**src/rtl/aes_sched_pkg.sv**
```systemverilog
// rtl/aes_sched_pkg.sv - shared types and constants for the AES job scheduler
package aes_sched_pkg;

  localparam int AES_BLOCK_W = 128;
  localparam int NUM_REQ     = 2;

  typedef logic [0:AES_BLOCK_W-1] aes_block_t;

  typedef enum logic [1:0] {
    IDLE,
    LAUNCH,
    WAIT,
    RESPOND
  } sched_state_t;

endpackage

```
**src/rtl/aes_rr_arb2.sv**
```systemverilog
// rtl/aes_rr_arb2.sv - combinational two-way round-robin grant
module aes_rr_arb2
  import aes_sched_pkg::*;
(
  input  logic [0:NUM_REQ-1] req_valid,
  input  logic               last_grant,
  output logic [0:NUM_REQ-1] grant,
  output logic               grant_idx
);

  always_comb begin
    grant_idx = 1'b0;
    // On a tie the requester that was not served last wins.
    if (req_valid[0] && req_valid[1]) begin
      grant_idx = ~last_grant;
    end else if (req_valid[1]) begin
      grant_idx = 1'b1;
    end
    grant = '0;
    if (req_valid != '0) begin
      grant[grant_idx] = 1'b1;
    end
  end

endmodule

```
**src/rtl/aes_job_scheduler.sv**
```systemverilog
// rtl/aes_job_scheduler.sv - shares one AES128 core between two requesters
module aes_job_scheduler
  import aes_sched_pkg::*;
#(
  parameter int CORE_LATENCY = 11,
  parameter int CNT_W        = 5
) (
  input  logic                                    clk,
  input  logic                                    reset,
  input  logic [0:NUM_REQ-1]                      req_valid,
  output logic [0:NUM_REQ-1]                      req_ready,
  input  logic [0:NUM_REQ-1]                      req_decrypt,
  input  logic [0:NUM_REQ-1][0:AES_BLOCK_W-1]     req_message,
  input  logic [0:NUM_REQ-1][0:AES_BLOCK_W-1]     req_key,
  output logic [0:NUM_REQ-1]                      rsp_valid,
  input  logic [0:NUM_REQ-1]                      rsp_ready,
  output logic [0:AES_BLOCK_W-1]                  rsp_data,
  output logic                                    core_start,
  output logic                                    core_selCypher,
  output logic [0:AES_BLOCK_W-1]                  core_message,
  output logic [0:AES_BLOCK_W-1]                  core_key,
  input  logic [0:AES_BLOCK_W-1]                  core_result,
  output logic                                    busy
);

  sched_state_t       state;
  logic [CNT_W-1:0]   cnt;
  logic               last_grant;
  logic               owner;
  logic [0:NUM_REQ-1] grant;
  logic               grant_idx;

  aes_rr_arb2 u_arb (
    .req_valid (req_valid),
    .last_grant(last_grant),
    .grant     (grant),
    .grant_idx (grant_idx)
  );

  // The accept handshake completes in the same IDLE cycle the grant is made.
  assign req_ready = (state == IDLE && !reset) ? grant : '0;

  always_ff @(posedge clk) begin
    if (reset) begin
      state          <= IDLE;
      cnt            <= '0;
      last_grant     <= 1'b1;
      owner          <= 1'b0;
      rsp_data       <= '0;
      rsp_valid      <= '0;
      core_start     <= 1'b0;
      core_selCypher <= 1'b0;
      core_message   <= '0;
      core_key       <= '0;
      busy           <= 1'b0;
    end else begin
      case (state)
        IDLE: begin
          if (grant != '0) begin
            core_message   <= req_message[grant_idx];
            core_key       <= req_key[grant_idx];
            core_selCypher <= req_decrypt[grant_idx];
            owner          <= grant_idx;
            core_start     <= 1'b1;
            busy           <= 1'b1;
            state          <= LAUNCH;
          end
        end
        LAUNCH: begin
          core_start <= 1'b0;
          cnt        <= CNT_W'(CORE_LATENCY);
          state      <= WAIT;
        end
        WAIT: begin
          cnt <= cnt - CNT_W'(1);
          if (cnt == CNT_W'(1)) begin
            rsp_data         <= core_result;
            rsp_valid[owner] <= 1'b1;
            state            <= RESPOND;
          end
        end
        RESPOND: begin
          if (rsp_ready[owner]) begin
            last_grant <= owner;
            rsp_valid  <= '0;
            busy       <= 1'b0;
            state      <= IDLE;
          end
        end
        default: state <= IDLE;
      endcase
    end
  end

endmodule

```
**config.mk**
```make
export PLATFORM = asap7
export DESIGN_NAME = aes_job_scheduler
export DESIGN_NICKNAME = d
export VERILOG_FILES = /design/src/rtl/aes_sched_pkg.sv /design/src/rtl/aes_rr_arb2.sv /design/src/rtl/aes_job_scheduler.sv
export SDC_FILE = /design/constraint.sdc
export NUM_CORES = 1
export LEC_CHECK = 0
export BUFFER_PORTS_ARGS = -buffer_cell BUFx2_ASAP7_75t_R
export CORE_AREA = 1 1 34.9 35.1
export CORNER = TC
export DETAILED_ROUTE_END_ITERATION = 8
export DIE_AREA = 0 0 35.9 36.1
export GPL_TIMING_DRIVEN = 1
export PLACE_DENSITY_LB_ADDON = 0.1
export SETUP_SLACK_MARGIN = 40.0
export SYNTH_ARGS = -nofsm -noshare
export SYNTH_HDL_FRONTEND = slang
export SYNTH_SLANG_ARGS = --single-unit
```
**constraint.sdc**
```tcl
# times in ps, capacitances in fF
create_clock -name clk -period 262 [get_ports clk]
set_input_delay 39.3 -clock clk [delete_from_list [all_inputs] [get_ports clk]]
set_output_delay 39.3 -clock clk [all_outputs]
set_load 0.5 [all_outputs]
```
**asap7_excerpts/config.mk**
```make
# From asap7/config.mk (excerpt)
# The design's config.mk overrides what is set with ?=.
export DONT_USE_CELLS          = *x1p*_ASAP7* *xp*_ASAP7*
export DONT_USE_CELLS          += SDF* ICG*
export IO_PLACER_H             ?= M4
export IO_PLACER_V             ?= M5
export MIN_ROUTING_LAYER       ?= M2
export MIN_CLK_ROUTING_LAYER   ?= M4
export MAX_ROUTING_LAYER       ?= M7
```
**asap7_excerpts/tech.lef**
```lef
# From asap7/lef/asap7_tech_1x_201209.lef (excerpt)
LAYER M1
  TYPE ROUTING ;
  DIRECTION VERTICAL ;
  PITCH 0.036 ;
  WIDTH 0.018 ;
END M1
LAYER M2
  TYPE ROUTING ;
  DIRECTION HORIZONTAL ;
  WIDTH 0.018 ;
  PITCH 0.045 0.036 ;
END M2
LAYER M3
  TYPE ROUTING ;
  DIRECTION VERTICAL ;
  PITCH 0.036 ;
  WIDTH 0.018 ;
END M3
LAYER M4
  TYPE ROUTING ;
  DIRECTION HORIZONTAL ;
  PITCH 0.048 ;
  WIDTH 0.024 ;
END M4
LAYER M5
  TYPE ROUTING ;
  DIRECTION VERTICAL ;
  PITCH 0.048 ;
  WIDTH 0.024 ;
END M5
LAYER M6
  TYPE ROUTING ;
  DIRECTION HORIZONTAL ;
  PITCH 0.064 ;
  WIDTH 0.032 ;
END M6
LAYER M7
  TYPE ROUTING ;
  DIRECTION VERTICAL ;
  PITCH 0.064 ;
  WIDTH 0.032 ;
  TYPE ROUTING ;
  DIRECTION VERTICAL ;
END M7
# From asap7/lef/asap7sc7p5t_28_R_1x_220121a.lef (excerpt)
SITE asap7sc7p5t
  CLASS CORE ;
  SIZE 0.054 BY 0.270 ;
END asap7sc7p5t
```
**asap7_excerpts/setRC.tcl**
```tcl
# From asap7/setRC.tcl (excerpt)
# Resistance in kohm and capacitance in fF, per um of wire. Final timing uses extracted values instead.
set_layer_rc -layer M2 -resistance 4.62311E-02 -capacitance 1.84542E-01
set_layer_rc -layer M3 -resistance 3.63251E-02 -capacitance 1.53955E-01
set_layer_rc -layer M4 -resistance 2.03083E-02 -capacitance 1.89434E-01
set_layer_rc -layer M5 -resistance 1.93005E-02 -capacitance 1.71593E-01
set_layer_rc -layer M6 -resistance 1.18619E-02 -capacitance 1.76146E-01
set_layer_rc -layer M7 -resistance 1.25311E-02 -capacitance 1.47030E-01
set_wire_rc -signal -resistance 3.23151E-02 -capacitance 1.73323E-01
set_wire_rc -clock -resistance 5.13971E-02 -capacitance 1.44549E-01
```
**asap7_excerpts/cells.lib**
```liberty
/* Parts of the Liberty data used for synthesis and timing (excerpt, values as in the source). It
   holds, for a selection of cell families, the type with the most total area after synthesis (run
   1). It also covers part of the worst setup path after layout (run 1). Some of that path's arcs
   have their delay table, in full. The other tables are samples, cut to their first index points.
   Units and nominal conditions, the same in each file, are given once. Everything else is left out.
   */
/* asap7/lib/NLDM/asap7sc7p5t_AO_RVT_TT_nldm_211120.lib.gz */
library (asap7sc7p5t_AO_RVT_TT_nldm_211120) {
  delay_model : table_lookup;
  capacitive_load_unit (1,ff);
  leakage_power_unit : "1pW";
  time_unit : "1ps";
  voltage_unit : "1V";
  input_threshold_pct_fall : 50;
  input_threshold_pct_rise : 50;
  nom_temperature : 25;
  nom_voltage : 0.7;
  output_threshold_pct_fall : 50;
  output_threshold_pct_rise : 50;
  slew_lower_threshold_pct_fall : 10;
  slew_lower_threshold_pct_rise : 10;
  slew_upper_threshold_pct_fall : 90;
  slew_upper_threshold_pct_rise : 90;
  operating_conditions (PVT_0P7V_25C) {
    process : 1;
    temperature : 25;
    voltage : 0.7;
  }
  cell (AO21x1_ASAP7_75t_R) {
    area : 0.08748;
    leakage_power () {
      value : 121.333;
    }
    pin (Y) {
      direction : output;
      function : "(A1 * A2) + (B)";
    }
    pin (A1) {
      direction : input;
      capacitance : 0.556025;
    }
    pin (A2) {
      direction : input;
      capacitance : 0.57002;
    }
    pin (B) {
      direction : input;
      capacitance : 0.570737;
    }
  }
}
/* asap7/lib/NLDM/asap7sc7p5t_OA_RVT_TT_nldm_211120.lib.gz */
library (asap7sc7p5t_OA_RVT_TT_nldm_211120) {
  lu_table_template (delay_template_7x7_x1) {
    variable_1 : input_net_transition;
    variable_2 : total_output_net_capacitance;
  }
  cell (OA211x2_ASAP7_75t_R) {
    area : 0.11664;
    leakage_power () {
      value : 158.446;
    }
    pin (Y) {
      direction : output;
      function : "(A1 * B * C) + (A2 * B * C)";
    }
    pin (A1) {
      direction : input;
      capacitance : 0.488092;
    }
    pin (A2) {
      direction : input;
      capacitance : 0.516908;
    }
    pin (B) {
      direction : input;
      capacitance : 0.393812;
    }
    pin (C) {
      direction : input;
      capacitance : 0.404454;
    }
  }
  cell (OA21x2_ASAP7_75t_R) {
    area : 0.10206;
    pin (Y) {
      direction : output;
      function : "(A1 * B) + (A2 * B)";
      timing () {
        related_pin : "A2";
        timing_sense : positive_unate;
        timing_type : combinational;
        cell_rise (delay_template_7x7_x1) {
          index_1 ("5, 10, 20, 40, 80, 160, 320");
          index_2 ("1.44, 2.88, 5.76, 11.52, 23.04, 46.08, 92.16");
          values ( \
            "20.4887, 24.1613, 30.5242, 42.2934, 65.2524, 110.895, 202.052", \
            "21.9589, 25.6327, 31.9927, 43.7654, 66.7226, 112.372, 203.535", \
            "25.0815, 28.7889, 35.1427, 46.9353, 69.8954, 115.543, 206.698", \
            "30.4579, 34.2161, 40.6171, 52.3912, 75.3931, 120.895, 212.078", \
            "37.5219, 41.3087, 47.7612, 59.6693, 82.7728, 128.479, 219.645", \
            "46.9983, 50.9958, 57.5729, 69.4294, 92.5003, 138.457, 229.699", \
            "59.203, 63.6629, 70.8794, 82.654, 105.725, 151.373, 243.092" \
          );
        }
      }
    }
    pin (A1) {
      direction : input;
      capacitance : 0.554684;
    }
    pin (A2) {
      direction : input;
      capacitance : 0.584891;
    }
    pin (B) {
      direction : input;
      capacitance : 0.572654;
    }
  }
}
/* asap7/lib/NLDM/asap7sc7p5t_SEQ_RVT_TT_nldm_220123.lib */
library (asap7sc7p5t_SEQ_RVT_TT_nldm_220123) {
  power_lut_template (passive_power_template_7x1) {
    variable_1 : input_transition_time;
  }
  cell (DFFHQNx1_ASAP7_75t_R) {
    area : 0.2916;
    leakage_power () {
      value : 229.737;
    }
    pin (QN) {
      direction : output;
      function : "IQN";
    }
    pin (CLK) {
      direction : input;
      capacitance : 0.474736;
      internal_power () {
        when : "(!D * !QN)";
        fall_power (passive_power_template_7x1) {
          index_1 ("5, 10, 20");
          values ( \
            "0.573837, 0.570405, 0.564506" \
          );
        }
      }
    }
    pin (D) {
      direction : input;
      capacitance : 0.558822;
    }
    ff (IQN,IQNN) {
      clocked_on : "CLK";
      next_state : "!D";
    }
  }
}
/* asap7/lib/NLDM/asap7sc7p5t_SIMPLE_RVT_TT_nldm_211120.lib.gz */
library (asap7sc7p5t_SIMPLE_RVT_TT_nldm_211120) {
  lu_table_template (delay_template_7x7_x1) {
    variable_1 : input_net_transition;
    variable_2 : total_output_net_capacitance;
  }
  cell (AND3x1_ASAP7_75t_R) {
    area : 0.08748;
    pin (Y) {
      direction : output;
      function : "(A * B * C)";
      timing () {
        related_pin : "B";
        timing_sense : positive_unate;
        timing_type : combinational;
        cell_rise (delay_template_7x7_x1) {
          index_1 ("5, 10, 20, 40, 80, 160, 320");
          index_2 ("0.72, 1.44, 2.88, 5.76, 11.52, 23.04, 46.08");
          values ( \
            "22.9573, 26.7061, 33.1734, 44.982, 67.8443, 113.285, 204.001", \
            "24.1001, 27.8392, 34.2918, 46.1185, 68.9829, 114.424, 205.138", \
            "26.3619, 30.0796, 36.5231, 48.3377, 71.2109, 116.645, 207.375", \
            "30.2558, 34.1009, 40.6426, 52.5282, 75.4107, 120.863, 211.598", \
            "36.0929, 39.9638, 46.6283, 58.6928, 81.8073, 127.282, 218.033", \
            "44.0733, 48.1499, 54.9234, 67.0659, 90.2441, 136.11, 226.82", \
            "55.2132, 59.7234, 66.812, 79.244, 102.313, 148.075, 239.221" \
          );
        }
      }
    }
    pin (A) {
      direction : input;
      capacitance : 0.589755;
    }
    pin (B) {
      direction : input;
      capacitance : 0.553015;
    }
    pin (C) {
      direction : input;
      capacitance : 0.55229;
    }
  }
}
```
**Cells and area after synthesis (run 1), for the excerpt's cell types**

Instances and area:

| cell type | number | area (um^2) |
|---|---|---|
| DFFHQNx1 | 398 | 116.057 |
| OA211x2 | 387 | 45.140 |
| AO21x1 | 391 | 34.205 |
| AND3x1 | 6 | 0.525 |
| OA21x2 | 2 | 0.204 |
| other types (21) | 1156 | 83.806 |
| total | 2340 | 279.936 |

**Cell delays on the worst setup path of the routed design (run 1)**

Loads are pin plus wire capacitance. Wire resistance can move a delay away from a plain table lookup.

- Path kind: reg-to-output
- Clock arrival at the launching flip-flop: 98.4 ps

Arc by arc:

| cell type | pins | edge in and out | wire delay to the input (ps) | input transition (ps) | fanout | output load (fF) | cell delay (ps) |
|---|---|---|---|---|---|---|---|
| DFFHQNx1 | CLK -> QN | rise -> rise | 0.0 | 15.3 | 2 | 2.35 | 60.1 |
| OA21x2 | A2 -> Y | rise -> rise | 0.4 | 33.0 | 2 | 1.89 | 29.7 |
| BUFx6f | A -> Y | rise -> rise | 0.1 | 14.5 | 2 | 1.42 | 16.7 |
| AND3x1 | B -> Y | rise -> rise | 0.1 | 6.6 | 1 | 0.72 | 23.3 |
| BUFx3 | A -> Y | rise -> rise | 0.1 | 13.0 | 1 | 2.70 | 19.9 |

- Arrival time: 249.7 ps
- Required time: 222.7 ps
- Path slack: -27.0 ps

==> impl_table.tex, run 1 <==
\begin{tabular}{lr}
\hline
Metric & Value \\
\hline
\multicolumn{2}{l}{\textbf{Placement}} \\
\quad DPL Wire Length & slightly below 9000 um \\
\quad Placed insts & approximately 3600 \\
\quad Buffers on Ports & roughly 1000 \\
\quad Global placement routability congestion & 0.619 \\
\multicolumn{2}{l}{\textbf{Die}} \\
\quad Count of standard-cell rows & about 130 \\
\quad I/O pin total & 1039 \\
\quad Initial core utilization & 24.3\% \\
\quad Core region area & about 1200 um\^{}2 \\
\quad Die height & 36.1 um \\
\quad Die X & roughly 36 um \\
\quad Full die area & $\sim$1300 um\^{}2 \\
\multicolumn{2}{l}{\textbf{Power}} \\
\quad Standby leakage power & 591 nW \\
\quad Power density over cell area & roughly 12000 nW/um\^{}2 \\
\quad Maximum resistive drop on vdd & 7.31 mV \\
\multicolumn{2}{l}{\textbf{Finish}} \\
\quad Area growth from synthesis to layout & 99.1\% \\
\quad Total area of sequential cells & roughly 120 um\^{}2 \\
\quad Fraction of layout cells with a size suffix above 1 & 75.3\% \\
\quad Antenna fix cells & 0 \\
\quad Final non-filler cell total & between 5000 and 6000 \\
\quad Area of the multi-input gates & approximately 140 um\^{}2 \\
\quad Most frequent cells in the layout & BUFx2\_ASAP7\_75t\_R, BUFx3\_ASAP7\_75t\_R, DFFHQNx1\_ASAP7\_75t\_R \\
\quad Fill cells & just under 6000 \\
\quad Final net count & between 5000 and 6000 \\
\quad Most common cell after layout, fill and taps aside & BUFx2\_ASAP7\_75t\_R \\
\quad Util after Layout & between 40 and 50\% \\
\multicolumn{2}{l}{\textbf{Detailed routing}} \\
\quad Remaining antenna violation count & 0 \\
\quad Total via count in the routed design & approximately 34000 \\
\quad Detailed Route Iter0 Violations & roughly 530 \\
\quad Post-detailed-route DRC marker count & 0 \\
\quad DR WL/cell & 2.42 um \\
\quad Vias per Instance & about 6.3 \\
\quad Total wire length & approximately 13000 um \\
\quad Pre-antenna DRT Iters & 4 \\
\multicolumn{2}{l}{\textbf{Clocking}} \\
\quad TritonCTS clock tree & done \\
\quad Clock Root Buffer & BUFx8\_ASAP7\_75t\_R \\
\quad Clock latency on the worst-skew pair & between 90 and 100 ps \\
\quad Clk sink count & a little under 400 \\
\quad Number of clock buffers inserted by TritonCTS & 26 \\
\quad Maximum root-to-sink buffer count & 3 \\
\quad Htree depth & 1 \\
\quad CTS clock-pin slew for the worst setup and hold paths & roughly 17 ps \\
\multicolumn{2}{l}{\textbf{Timing}} \\
\quad Setup repair after global routing missed its margin & true \\
\quad Max Transition Viols Final & 0 \\
\quad Remaining max-slew budget at the tightest pin & 59.3\% \\
\quad PnR worst setup slack & -27.0 ps \\
\quad Number of setup violations in the final report & 387 \\
\quad Hold\_ws & approximately 6.2 ps \\
\quad Fin. Hold Viols & 0 \\
\quad Final period util & 110\% \\
\quad Worst clock skew on the final layout & roughly 7.6 ps \\
\quad Worst-margin pin slew & 130 ps \\
\quad Time the final worst path needs with I/O delays and setup & $\sim$290 ps \\
\quad Maximum clock frequency & 3460 MHz \\
\multicolumn{2}{l}{\textbf{Synthesis}} \\
\quad Yosys reg bits & about 400 \\
\quad Sequential-to-total area share from yosys stat & between 40 and 50\% \\
\quad Number of library cell types mapped by synthesis & 26 \\
\quad Synthesized netlist cell count & about 2300 \\
\quad Leading cell types by total area after synthesis & DFFHQNx1\_ASAP7\_75t\_R, OA211x2\_ASAP7\_75t\_R, AO21x1\_ASAP7\_75t\_R \\
\quad Count of warnings emitted by yosys & 1 \\
\quad Post-synth top area cell & DFFHQNx1\_ASAP7\_75t\_R \\
\quad Post-synth net total & between 2000 and 3000 \\
\quad Share of the synthesized area in the top cell type & around two fifths \\
\quad Netlist area before placement & 280 um\^{}2 \\
\quad Syn avg cell area & between 0.1 and 0.15 um\^{}2 \\
\multicolumn{2}{l}{\textbf{Global routing}} \\
\quad Pin count of the biggest net entering global routing & 74 \\
\quad Global-route wire length before repair & between 15000 and 20000 um \\
\quad GRT Overall Usage & between 10\% and 20\% \\
\quad Total congestion overflow & 0 \\
\quad Number of global-route vias before repair & slightly below 30000 \\
\multicolumn{2}{l}{\textbf{Critical path}} \\
\quad Data required time of the critical path & $\sim$220 ps \\
\quad Critical path capture point type & output port \\
\quad Peak fanout along the critical path & 2 \\
\quad Kind of start point of the critical path & flip-flop \\
\quad Critical path class & reg -> out \\
\quad Data arrival time of the critical path & approximately 250 ps \\
\multicolumn{2}{l}{\textbf{Worst hold path}} \\
\quad Worst min path class & in -> reg \\
\multicolumn{2}{l}{\textbf{Status}} \\
\quad Status & complete, but fails checks \\
\quad Violations in the final reports & setup timing \\
\multicolumn{2}{l}{\textbf{Flow run}} \\
\quad Max Cap Viol & 0 \\
\hline
\end{tabular}
## power breakdown
group          switching, mW  internal [mW]
clock                  0.714          0.853
combinational           1.08           1.84
sequential             0.117           2.10
## routing by layer
metal  track usage [%]  routed length [um]
M4                4.88                1590
M2                22.6                4600
M7                   0                   7
M6                   0                   0
M5                5.46                 904
M3                20.9                5990
## critical path, stage by stage, from the launching register on
cell	delay [ps]
DFFHQNx1_ASAP7_75t_R	60
OA21x2_ASAP7_75t_R	30
BUFx6f_ASAP7_75t_R	17
AND3x1_ASAP7_75t_R	23
BUFx3_ASAP7_75t_R	20
## path summary, 6_finish.rpt
path                                      start                end  slack (ps)  depth (start not counted)
worst max register to register         state[1]   core_message[37]         -27                         11
worst min-delay path            req_message[27]  core_message[100]           6                          4
worst min register to register             busy               busy          65                          2
worst max-delay path                 last_grant       req_ready[1]         -27                          4
## per-stage QoR
| stage | worst slack, ps | TNS, ps | area (um^2) | total power, mW |
|---|---|---|---|---|
| after detailed placement | -1.42 | -5.86 | 377 | 4.07 |
| after CTS | -36.5 | -4693 | 493 | 6.35 |
| final | -27.0 | -5714 | 557 | 6.71 |
| after floorplan | 8.24 | 0 | 298 | 3.53 |
| after global placement | -1.96 | -10.8 | 377 | 4.06 |
| after global routing | -42.0 | -10257 | 557 | 6.90 |
## area by class of cell
cell class	instances	area share [%]
clock buffers	41	1.90
inverters	402	3.21
repair buffers	2915	46.4
well taps	316	1.65
clock inverters	6	0.128
flip-flops and latches	398	20.8
multi-input cells	1340	25.9
## state kept, by name (all words and copies together) (netlist names)
signal,cells
core_key,128
cnt,5
owner,1
core_start,1
rsp_valid,2
core_selCypher,1
state,2
rsp_data,128
core_message,128
last_grant,1
busy,1
## cell usage after synthesis
library cell / number
AO221x1_ASAP7_75t_R: 3
OR3x1_ASAP7_75t_R: 2
DFFHQNx1_ASAP7_75t_R: 398
AND5x2_ASAP7_75t_R: 1
NAND2x1_ASAP7_75t_R: 261
AND3x1_ASAP7_75t_R: 6
NAND2x2_ASAP7_75t_R: 1
OA21x2_ASAP7_75t_R: 2
OR4x1_ASAP7_75t_R: 1
BUFx6f_ASAP7_75t_R: 15
AO32x1_ASAP7_75t_R: 2
BUFx4f_ASAP7_75t_R: 11
NOR2x1_ASAP7_75t_R: 3
OAI21x1_ASAP7_75t_R: 4
INVx4_ASAP7_75t_R: 1
BUFx3_ASAP7_75t_R: 34
AND2x2_ASAP7_75t_R: 263
AOI21x1_ASAP7_75t_R: 4
AOI211x1_ASAP7_75t_R: 2
AND4x1_ASAP7_75t_R: 3
OAI22x1_ASAP7_75t_R: 1
AO21x1_ASAP7_75t_R: 391
BUFx2_ASAP7_75t_R: 142
INVx1_ASAP7_75t_R: 401
OA211x2_ASAP7_75t_R: 387
XNOR2x2_ASAP7_75t_R: 1
## what timing repair did
item | 4_1_cts | 5_1_grt
endpoints found under the setup margin | 782 | 782
hold endpoints to repair | 394 | 363
setup buffers | 192 | 146
hold buffers | 790 | 519
resized for setup | 497 | 281
cloned | 82 | 19
pin swaps | 182 | 174
## cells by family (layout without fill, tap and decap cells)
group	count (synthesis)	after routing	share of synthesized area [%]
flip-flops	398	398	41.5
AO/OA/AOI/OAI	796	796	29.2
buffers and inverters	604	3364	12.3
AND/OR/NAND/NOR	541	543	17.0
XOR/XNOR	1	1	0.0573
Power figures use the tool's default switching activity.
==> inputs of run 2 (changes only) <==
--- a/config.mk
+++ b/config.mk
@@ -8,6 +8,7 @@
 export BUFFER_PORTS_ARGS = -buffer_cell BUFx2_ASAP7_75t_R
 export CORE_AREA = 1 1 34.9 35.1
 export CORNER = TC
+export CTS_BUF_LIST = BUFx8_ASAP7_75t_R BUFx16f_ASAP7_75t_R
 export DETAILED_ROUTE_END_ITERATION = 8
 export DIE_AREA = 0 0 35.9 36.1
 export GPL_TIMING_DRIVEN = 1
==> run 2 against run 1 <==
Against the previous run:
- the flow still finishes with violations (setup timing)
- sequential power barely moved
- first-iteration DRC count fell by 3.4%
- cell area fell by 2.9%
- count of clock-buffer cells in the layout fell by 10
- combinational power fell by 6%
- die area did not move
==> impl_table.tex, run 2 (synthesis results as in run 1) <==
\begin{tabular}{lr}
\hline
Metric & Value \\
\hline
\multicolumn{2}{l}{\textbf{Finish}} \\
\quad Final net count & 5609 (-2.1\%) \\
\quad Util after Layout & 47.0\% (-1.4 points) \\
\quad Antenna fix cells & 0 (unchanged) \\
\quad Layout Cell Area excl Fill & 541 um\^{}2 (-2.9\%) \\
\quad Fraction of layout cells with a size suffix above 1 & 74.5\% (-0.81 points) \\
\quad Area growth from synthesis to layout & 93.3\% \\
\quad Fill cells & 5861 (+0.48\%) \\
\quad Largest registers & core\_key: 128 flops, core\_message: 128 flops, rsp\_data: 128 flops \\
\quad Most frequent cells in the layout & BUFx2\_ASAP7\_75t\_R, DFFHQNx1\_ASAP7\_75t\_R, INVx1\_ASAP7\_75t\_R \\
\quad Most common cell after layout, fill and taps aside & BUFx2\_ASAP7\_75t\_R \\
\multicolumn{2}{l}{\textbf{Timing}} \\
\quad Max Transition Viols Final & 0 (unchanged) \\
\quad PnR worst setup slack & -27.5 ps (-0.459 ps) \\
\quad Remaining max-slew budget at the tightest pin & 59.3\% (about the same) \\
\quad Time the final worst path needs with I/O delays and setup & 289 ps (+0.459 ps) \\
\quad Worst clock skew on the final layout & 8.15 ps (+0.509 ps) \\
\quad Worst-margin pin slew & 130 ps (+0.00897 ps) \\
\quad Fin. Hold Viols & 0 (unchanged) \\
\quad Setup repair after global routing missed its margin & true \\
\quad Maximum clock frequency & 3450 MHz (-0.16\%) \\
\quad Number of setup violations in the final report & 350 (-9.6\%) \\
\quad Final period util & 110\% (+0.18 points) \\
\multicolumn{2}{l}{\textbf{Detailed routing}} \\
\quad Pre-antenna DRT Iters & 4 (unchanged) \\
\quad Post-detailed-route DRC marker count & 0 (unchanged) \\
\quad Total wire length & 12800 um (-1.9\%) \\
\quad Vias per Instance & 6.25 (about the same) \\
\quad Detailed Route Iter0 Violations & 515 (-3.4\%) \\
\quad Remaining antenna violation count & 0 (unchanged) \\
\quad DR WL/cell & 2.43 um (+0.40\%) \\
\quad Total via count in the routed design & 33100 (-2.2\%) \\
\multicolumn{2}{l}{\textbf{Critical path}} \\
\quad Data arrival time of the critical path & 379 ps (+130 ps) \\
\quad Delay contributed by the slowest stage of the critical path & 57 ps (-3 ps) \\
\quad Reg-to-reg endpoint & core\_message[79] \\
\quad Depth of the worst register-to-register path & 10 (-1) \\
\quad Critical path class & reg -> reg \\
\quad Reg-to-reg startpoint & state[0] \\
\quad Cells along the critical path & AND2x4 -> BUFx6f -> OAI21x1 -> BUFx6f -> BUFx12f -> BUFx6f -> BUFx12f -> BUFx6f -> AO21x1 -> OA211x2 \\
\quad Peak fanout along the critical path & 5 (+3) \\
\quad Critical path capture point type & flip-flop \\
\quad Register-to-register setup slack & -27 ps (about the same) \\
\quad Data required time of the critical path & 352 ps (+129 ps) \\
\quad Family with the most delay on the worst path & buffers and inverters \\
\quad Slowest stage cell on the critical path & DFFHQNx1\_ASAP7\_75t\_R \\
\quad Kind of start point of the critical path & flip-flop \\
\quad Cell mode on critical path & BUFx6f\_ASAP7\_75t\_R \\
\quad Bufs and invs on worst path & 6 (+4) \\
\multicolumn{2}{l}{\textbf{Status}} \\
\quad Status & complete, but fails checks \\
\quad Violations in the final reports & setup timing \\
\multicolumn{2}{l}{\textbf{Die}} \\
\quad Core region area & 1150 um\^{}2 (unchanged) \\
\quad I/O pin total & 1039 (unchanged) \\
\quad Full die area & 1300 um\^{}2 (unchanged) \\
\quad Initial core utilization & 24.3\% (unchanged) \\
\quad Die X & 35.9 um (unchanged) \\
\quad Die height & 36.1 um (unchanged) \\
\quad Count of standard-cell rows & 126 (unchanged) \\
\multicolumn{2}{l}{\textbf{Worst hold path}} \\
\quad Worst min path class & in -> reg \\
\quad Start point of the worst min-delay path & req\_message[254] \\
\quad WHS Path Cells & 4 (unchanged) \\
\quad Worst min-delay path endpoint & core\_message[1] \\
\multicolumn{2}{l}{\textbf{Power}} \\
\quad Maximum resistive drop on vdd & 5.71 mV (-22\%) \\
\quad Standby leakage power & 563 nW (-4.8\%) \\
\quad Power density over cell area & 12000 nW/um\^{}2 (-0.67\%) \\
\multicolumn{2}{l}{\textbf{Global routing}} \\
\quad GRT Overall Usage & 10.9\% (-0.084 points) \\
\quad Pin count of the biggest net entering global routing & 74 (unchanged) \\
\quad Total congestion overflow & 0 (unchanged) \\
\quad Global-route wire length before repair & 17300 um (-0.65\%) \\
\quad Number of global-route vias before repair & 29400 (-0.79\%) \\
\multicolumn{2}{l}{\textbf{Clocking}} \\
\quad Htree depth & 1 (unchanged) \\
\quad TritonCTS clock tree & done \\
\quad Clock Root Buffer & BUFx8\_ASAP7\_75t\_R \\
\quad Maximum root-to-sink buffer count & 3 (unchanged) \\
\quad Clock latency on the worst-skew pair & 99 ps (about the same) \\
\quad CTS clock-pin slew for the worst setup and hold paths & 19 ps (+2 ps) \\
\quad Clk sink count & 398 (unchanged) \\
\quad Number of clock buffers inserted by TritonCTS & 26 (unchanged) \\
\multicolumn{2}{l}{\textbf{Placement}} \\
\quad DPL Wire Length & 8940 um (unchanged) \\
\quad Global placement routability congestion & 0.619 (unchanged) \\
\quad Standard cell area after detailed placement & 377 um\^{}2 (unchanged) \\
\quad Buffers on Ports & 1038 (unchanged) \\
\multicolumn{2}{l}{\textbf{Flow run}} \\
\quad Max Cap Viol & 0 (unchanged) \\
\hline
\end{tabular}
-- run 2: power breakdown --
group / switching (mW) / internal (mW)
combinational: 1.02 / 1.73
clock: 0.714 / 0.762
sequential: 0.139 / 2.11
total: 1.88 / 4.59
-- run 2: how the worst max path moves through the flow --
stage / to / cells after the start / start
4_1_cts: req_ready[1] / 4 / last_grant
3_5_place_dp: core_message[3] / 7 / req_valid[1]
2_1_floorplan: rsp_data[53] / 6 / cnt[2]
6_report: core_message[79] / 10 / state[0]
5_1_grt: req_ready[0] / 4 / last_grant
3_3_place_gp: core_message[3] / 7 / req_valid[1]
-- run 2: worst min-delay path, delay by kind of cell --
kind | cells | cell delay, ps
AO/OA/AOI/OAI | 1 | 29
buffers and inverters | 2 | 33
AND/OR/NAND/NOR | 1 | 18
-- run 2: per-layer routing --
layer	vias up	GRT usage, %	wire [um]
M1	12900	-	-
M2	17200	22.3	4570
M3	2345	20.8	5870
M4	661	4.91	1540
M5	6	5.40	869
M6	2	0	0
M7	-	0	2
-- run 2: final cells by class --
type | count | area, um^2 | share of cell area (%)
Clock inverter | 16 | 1.21 | 0.224
Inverter | 402 | 17.8 | 3.30
Tap cell | 316 | 9.21 | 1.70
Sequential cell | 398 | 116 | 21.5
Clock buffer | 31 | 9.21 | 1.70
Multi-Input combinational cell | 1340 | 142 | 26.3
Timing Repair Buffer | 2793 | 245 | 45.3
-- run 2: metrics by stage --
step / setup TNS [ps] / instances / hold WS, ps / worst slack, ps / power [mW]
3_3_place_gp: -10.8 / 3623 / 53.7 / -1.96 / 4.06
4_1_cts: -4166 / 4695 / -29.2 / -36.7 / 6.19
6_report: -4660 / 5296 / 5.66 / -27.5 / 6.47
3_5_place_dp: -5.86 / 3623 / 54.2 / -1.42 / 4.07
2_1_floorplan: 0 / 2340 / 50.7 / 8.24 / 3.53
5_1_grt: -8659 / 5296 / -0.259 / -41.8 / 6.66
-- run 2: timing repair --
| item | CTS | global route |
|---|---|---|
| pin swaps | 201 | 134 |
| cloned | 73 | 23 |
| setup buffers | 169 | 50 |
| gates resized for setup | 424 | 151 |
| hold endpoints to repair | 394 | 367 |
| hold buffers | 783 | 528 |
| setup endpoints to repair | 782 | 782 |
==> inputs of run 3 (changes only) <==
--- a/config.mk
+++ b/config.mk
@@ -5,12 +5,14 @@
 export SDC_FILE = /design/constraint.sdc
 export NUM_CORES = 1
 export LEC_CHECK = 0
+export ABC_AREA = 1
+export ABC_CLOCK_PERIOD_IN_PS = 262
 export BUFFER_PORTS_ARGS = -buffer_cell BUFx2_ASAP7_75t_R
-export CORE_AREA = 1 1 34.9 35.1
+export CORE_AREA = 1 1 34.3 34.5
 export CORNER = TC
 export CTS_BUF_LIST = BUFx8_ASAP7_75t_R BUFx16f_ASAP7_75t_R
 export DETAILED_ROUTE_END_ITERATION = 8
-export DIE_AREA = 0 0 35.9 36.1
+export DIE_AREA = 0 0 35.3 35.5
 export GPL_TIMING_DRIVEN = 1
 export PLACE_DENSITY_LB_ADDON = 0.1
 export SETUP_SLACK_MARGIN = 40.0
==> run 3 against run 2 <==
Against the previous run:
- the run ends with hold timing, setup timing unresolved
- sequential power hardly changed
- clock skew is 1.4 ps higher
- critical path depth is 3 higher
==> impl_table.tex, run 3 <==
\begin{tabular}{lr}
\hline
Metric & Value \\
\hline
\multicolumn{2}{l}{\textbf{Timing}} \\
\quad Hold\_ws & -7.24 ps (-12.9 ps) \\
\quad Time the final worst path needs with I/O delays and setup & 301 ps (+11.6 ps) \\
\quad Fin. Hold Viols & 148 (+148) \\
\quad PnR worst setup slack & -39.1 ps (-11.6 ps) \\
\quad Remaining max-slew budget at the tightest pin & 43.5\% (-16 points) \\
\quad Setup repair after global routing missed its margin & true \\
\quad Worst clock skew on the final layout & 9.57 ps (+1.42 ps) \\
\quad Final period util & 115\% (+4.4 points) \\
\quad Maximum clock frequency & 3320 MHz (-3.9\%) \\
\quad Worst-margin pin slew & 181 ps (+50.5 ps) \\
\quad Max Transition Viols Final & 0 (unchanged) \\
\quad Number of setup violations in the final report & 261 (-25\%) \\
\multicolumn{2}{l}{\textbf{Power}} \\
\quad Proportion of power drawn by combinational gates & 44.5\% (+2.0 points) \\
\quad Share of total power in sequential cells & 32.9\% (-1.8 points) \\
\quad Standby leakage power & 594 nW (+5.6\%) \\
\quad Power density over cell area & 11600 nW/um\^{}2 (-3.1\%) \\
\quad Clock share of power & 22.6\% (-0.2 points) \\
\quad Net Sw Frac & 31.2\% (+2.2 points) \\
\quad Internal power & 4.70 mW (+2.3\%) \\
\quad Net switching component of the power & 2.13 mW (+13\%) \\
\quad Maximum resistive drop on vdd & 6.13 mV (+7.4\%) \\
\multicolumn{2}{l}{\textbf{Synthesis}} \\
\quad Netlist area before placement & 304 um\^{}2 (+8.4\%) \\
\quad Largest family of logic cells by synthesized area & compound AO/OA/AOI/OAI gates \\
\quad Most repeated cell in the gate-level netlist after synthesis & AOI21x1\_ASAP7\_75t\_R \\
\quad Commonest cells in the netlist & AOI21x1\_ASAP7\_75t\_R, INVx1\_ASAP7\_75t\_R, DFFHQNx1\_ASAP7\_75t\_R \\
\quad Xor-xnor portion of the synthesized cell area & 0\% (-0.057 points) \\
\quad Adder-cell area share of the yosys netlist & 0\% (unchanged) \\
\quad Sequential-to-total area share from yosys stat & 38.2\% (-3.2 points) \\
\quad Main flop type after synthesis & DFFHQNx1\_ASAP7\_75t\_R \\
\quad Leading cell types by total area after synthesis & DFFHQNx1\_ASAP7\_75t\_R, AOI21x1\_ASAP7\_75t\_R, NAND2x1\_ASAP7\_75t\_R \\
\quad Compound-gate portion of the synthesized area & 36.7\% (+7.5 points) \\
\quad Simple-gate share of the synthesized area & 12.1\% (-5.0 points) \\
\quad FFs w/ async S/R, synth & 0\% (unchanged) \\
\quad Yosys reg bits & 398 (unchanged) \\
\quad Post-synth top area cell & DFFHQNx1\_ASAP7\_75t\_R \\
\quad Synthesized netlist cell count & 2466 (+5.4\%) \\
\quad Post-synth net total & 3114 (+4.2\%) \\
\quad Share of the synthesized area in the top cell type & 38.2\% (-3.2 points) \\
\quad Number of library cell types mapped by synthesis & 23 (-12\%) \\
\quad Count of warnings emitted by yosys & 1 (unchanged) \\
\quad Syn avg cell area & 0.123 um\^{}2 (+2.9\%) \\
\multicolumn{2}{l}{\textbf{Clocking}} \\
\quad Number of clock buffers inserted by TritonCTS & 27 (+3.8\%) \\
\quad Clock Root Buffer & BUFx8\_ASAP7\_75t\_R \\
\quad TritonCTS clock tree & done \\
\quad Maximum root-to-sink buffer count & 3 (unchanged) \\
\quad Clk sink count & 398 (unchanged) \\
\quad CTS clock-pin slew for the worst setup and hold paths & 17 ps (-2 ps) \\
\quad Clock latency on the worst-skew pair & 100 ps (about the same) \\
\quad Htree depth & 1 (unchanged) \\
\multicolumn{2}{l}{\textbf{Detailed routing}} \\
\quad Remaining antenna violation count & 0 (unchanged) \\
\quad DR WL/cell & 2.41 um (-0.77\%) \\
\quad Total wire length & 13900 um (+8.3\%) \\
\quad Vias per Instance & 6.26 (+0.12\%) \\
\quad Post-detailed-route DRC marker count & 0 (unchanged) \\
\quad Total via count in the routed design & 36200 (+9.2\%) \\
\quad Pre-antenna DRT Iters & 4 (unchanged) \\
\quad Detailed Route Iter0 Violations & 391 (-24\%) \\
\multicolumn{2}{l}{\textbf{Die}} \\
\quad I/O pin total & 1039 (unchanged) \\
\quad Die X & 35.3 um (-1.7\%) \\
\quad Full die area & 1250 um\^{}2 (-3.3\%) \\
\quad Core region area & 1100 um\^{}2 (-4.1\%) \\
\quad Die height & 35.5 um (-1.7\%) \\
\quad Count of standard-cell rows & 123 (-2.4\%) \\
\quad Initial core utilization & 27.5\% (+3.2 points) \\
\multicolumn{2}{l}{\textbf{Critical path}} \\
\quad Critical path capture point type & flip-flop \\
\quad Kind of start point of the critical path & flip-flop \\
\quad Data arrival time of the critical path & 390 ps (+11 ps) \\
\quad Peak fanout along the critical path & 6 (+1) \\
\quad Data required time of the critical path & 351 ps (about the same) \\
\quad Critical path class & reg -> reg \\
\quad Reg-to-reg startpoint & state[1] \\
\quad Worst setup path startpoint & state[1] \\
\multicolumn{2}{l}{\textbf{Finish}} \\
\quad Antenna fix cells & 0 (unchanged) \\
\quad Fraction of layout cells with a size suffix above 1 & 61.2\% (-13 points) \\
\quad Area growth from synthesis to layout & 93.9\% \\
\quad Final non-filler cell total & 5778 (+9.1\%) \\
\quad Largest registers & core\_key: 128 flops, core\_message: 128 flops, rsp\_data: 128 flops \\
\quad Most frequent cells in the layout & BUFx2\_ASAP7\_75t\_R, AOI21x1\_ASAP7\_75t\_R, INVx1\_ASAP7\_75t\_R \\
\quad Most common cell after layout, fill and taps aside & BUFx2\_ASAP7\_75t\_R \\
\quad Final net count & 6099 (+8.7\%) \\
\multicolumn{2}{l}{\textbf{Global routing}} \\
\quad M3 track demand over resource & 21.4\% (+0.57 points) \\
\quad Pin count of the biggest net entering global routing & 73 (-1.4\%) \\
\quad Number of global-route vias before repair & 29000 (-1.3\%) \\
\quad Total congestion overflow & 0 (unchanged) \\
\quad Global routing M2 resource utilization & 24.2\% (+1.9 points) \\
\quad Busiest metal layer after global routing & M2 \\
\quad Global-route wire length before repair & 17700 um (+2.2\%) \\
\quad M4 usage in global routing & 6.42\% (+1.5 points) \\
\quad GRT Overall Usage & 11.5\% (+0.68 points) \\
\multicolumn{2}{l}{\textbf{Placement}} \\
\quad Placed insts & 3729 (+2.9\%) \\
\quad Setup WS pre-CTS & 4.15 ps (+5.57 ps) \\
\quad DPL Wire Length & 9000 um (+0.69\%) \\
\quad Global placement routability congestion & 0.594 (-4.0\%) \\
\quad Buffers on Ports & 1038 (unchanged) \\
\multicolumn{2}{l}{\textbf{Status}} \\
\quad Status & complete, but fails checks \\
\quad Violations in the final reports & hold timing, setup timing \\
\multicolumn{2}{l}{\textbf{Flow run}} \\
\quad Max Cap Viol & 0 (unchanged) \\
\multicolumn{2}{l}{\textbf{Worst hold path}} \\
\quad Start point of the worst min-delay path & req\_key[69] \\
\quad Worst min path class & in -> reg \\
\hline
\end{tabular}
[run 3: cell type report]
class	instances	area, um^2
Timing Repair Buffer	3156	279
Tap cell	308	8.98
Clock inverter	13	1.11
Inverter	402	17.8
Clock buffer	35	9.91
Multi-Input combinational cell	1466	156
Sequential cell	398	116
Fill cell	5623	516
[run 3: power by group through the flow]
stage / sequential (mW) / clock [mW] / combinational (mW)
global placement: 2.30 / 0 / 1.64
global route: 2.25 / 1.62 / 3.16
finish: 2.25 / 1.54 / 3.04
CTS: 2.24 / 1.57 / 2.39
floorplan: 2.29 / 0 / 1.12
detailed placement: 2.30 / 0 / 1.64
[run 3: final timing paths]
kind | depth (start not counted) | slack [ps] | to
hold / removal | 5 | -7 | core_key[58]
setup reg to reg | 13 | -39 | core_key[58]
hold reg to reg | 2 | 66 | rsp_data[10]
setup / recovery | 13 | -39 | core_key[58]
[run 3: per-stage QoR]
stage	TNS, ps	area (um^2)	utilization, %	power, mW
finish	-5257	589	53.3	6.83
global route	-8535	589	53.3	7.03
CTS	-128	493	44.7	6.19
detailed placement	0	386	35.0	3.94
global placement	0	386	35.0	3.95
floorplan	0	308	-	3.41
[run 3: cells by family after synthesis]
family	count (synthesis)
flops	398
buf+inv	602
simple gates	415
compound gates	1051
[run 3: timing repair]
item                                   CTS  global route
hold buffers                           786           964
gates cloned                            81            40
setup buffers                           69            61
endpoints found under the hold margin  392           390
pin swaps                              166           103
gates resized for setup                585           261
setup endpoints to repair              774           784
[run 3: critical path: stages, from the launching register on]
cell and delay [ps]:
DFFHQNx1_ASAP7_75t_R 57, NAND2x1_ASAP7_75t_R 14, INVx2_ASAP7_75t_R 11, BUFx3_ASAP7_75t_R 18, BUFx6f_ASAP7_75t_R 15, NAND2x2_ASAP7_75t_R 12, BUFx6f_ASAP7_75t_R 25, BUFx16f_ASAP7_75t_R 23
BUFx6f_ASAP7_75t_R 18, BUFx6f_ASAP7_75t_R 18, BUFx12f_ASAP7_75t_R 19, BUFx12f_ASAP7_75t_R 18, AO21x1_ASAP7_75t_R 23, AOI21x1_ASAP7_75t_R 13
[run 3: metal layers]
layer	up-vias	wire length (um)
M2	19000	4840
M7	-	4
M4	688	1750
M3	2659	6440
M1	13800	-
M6	6	0
M5	12	869
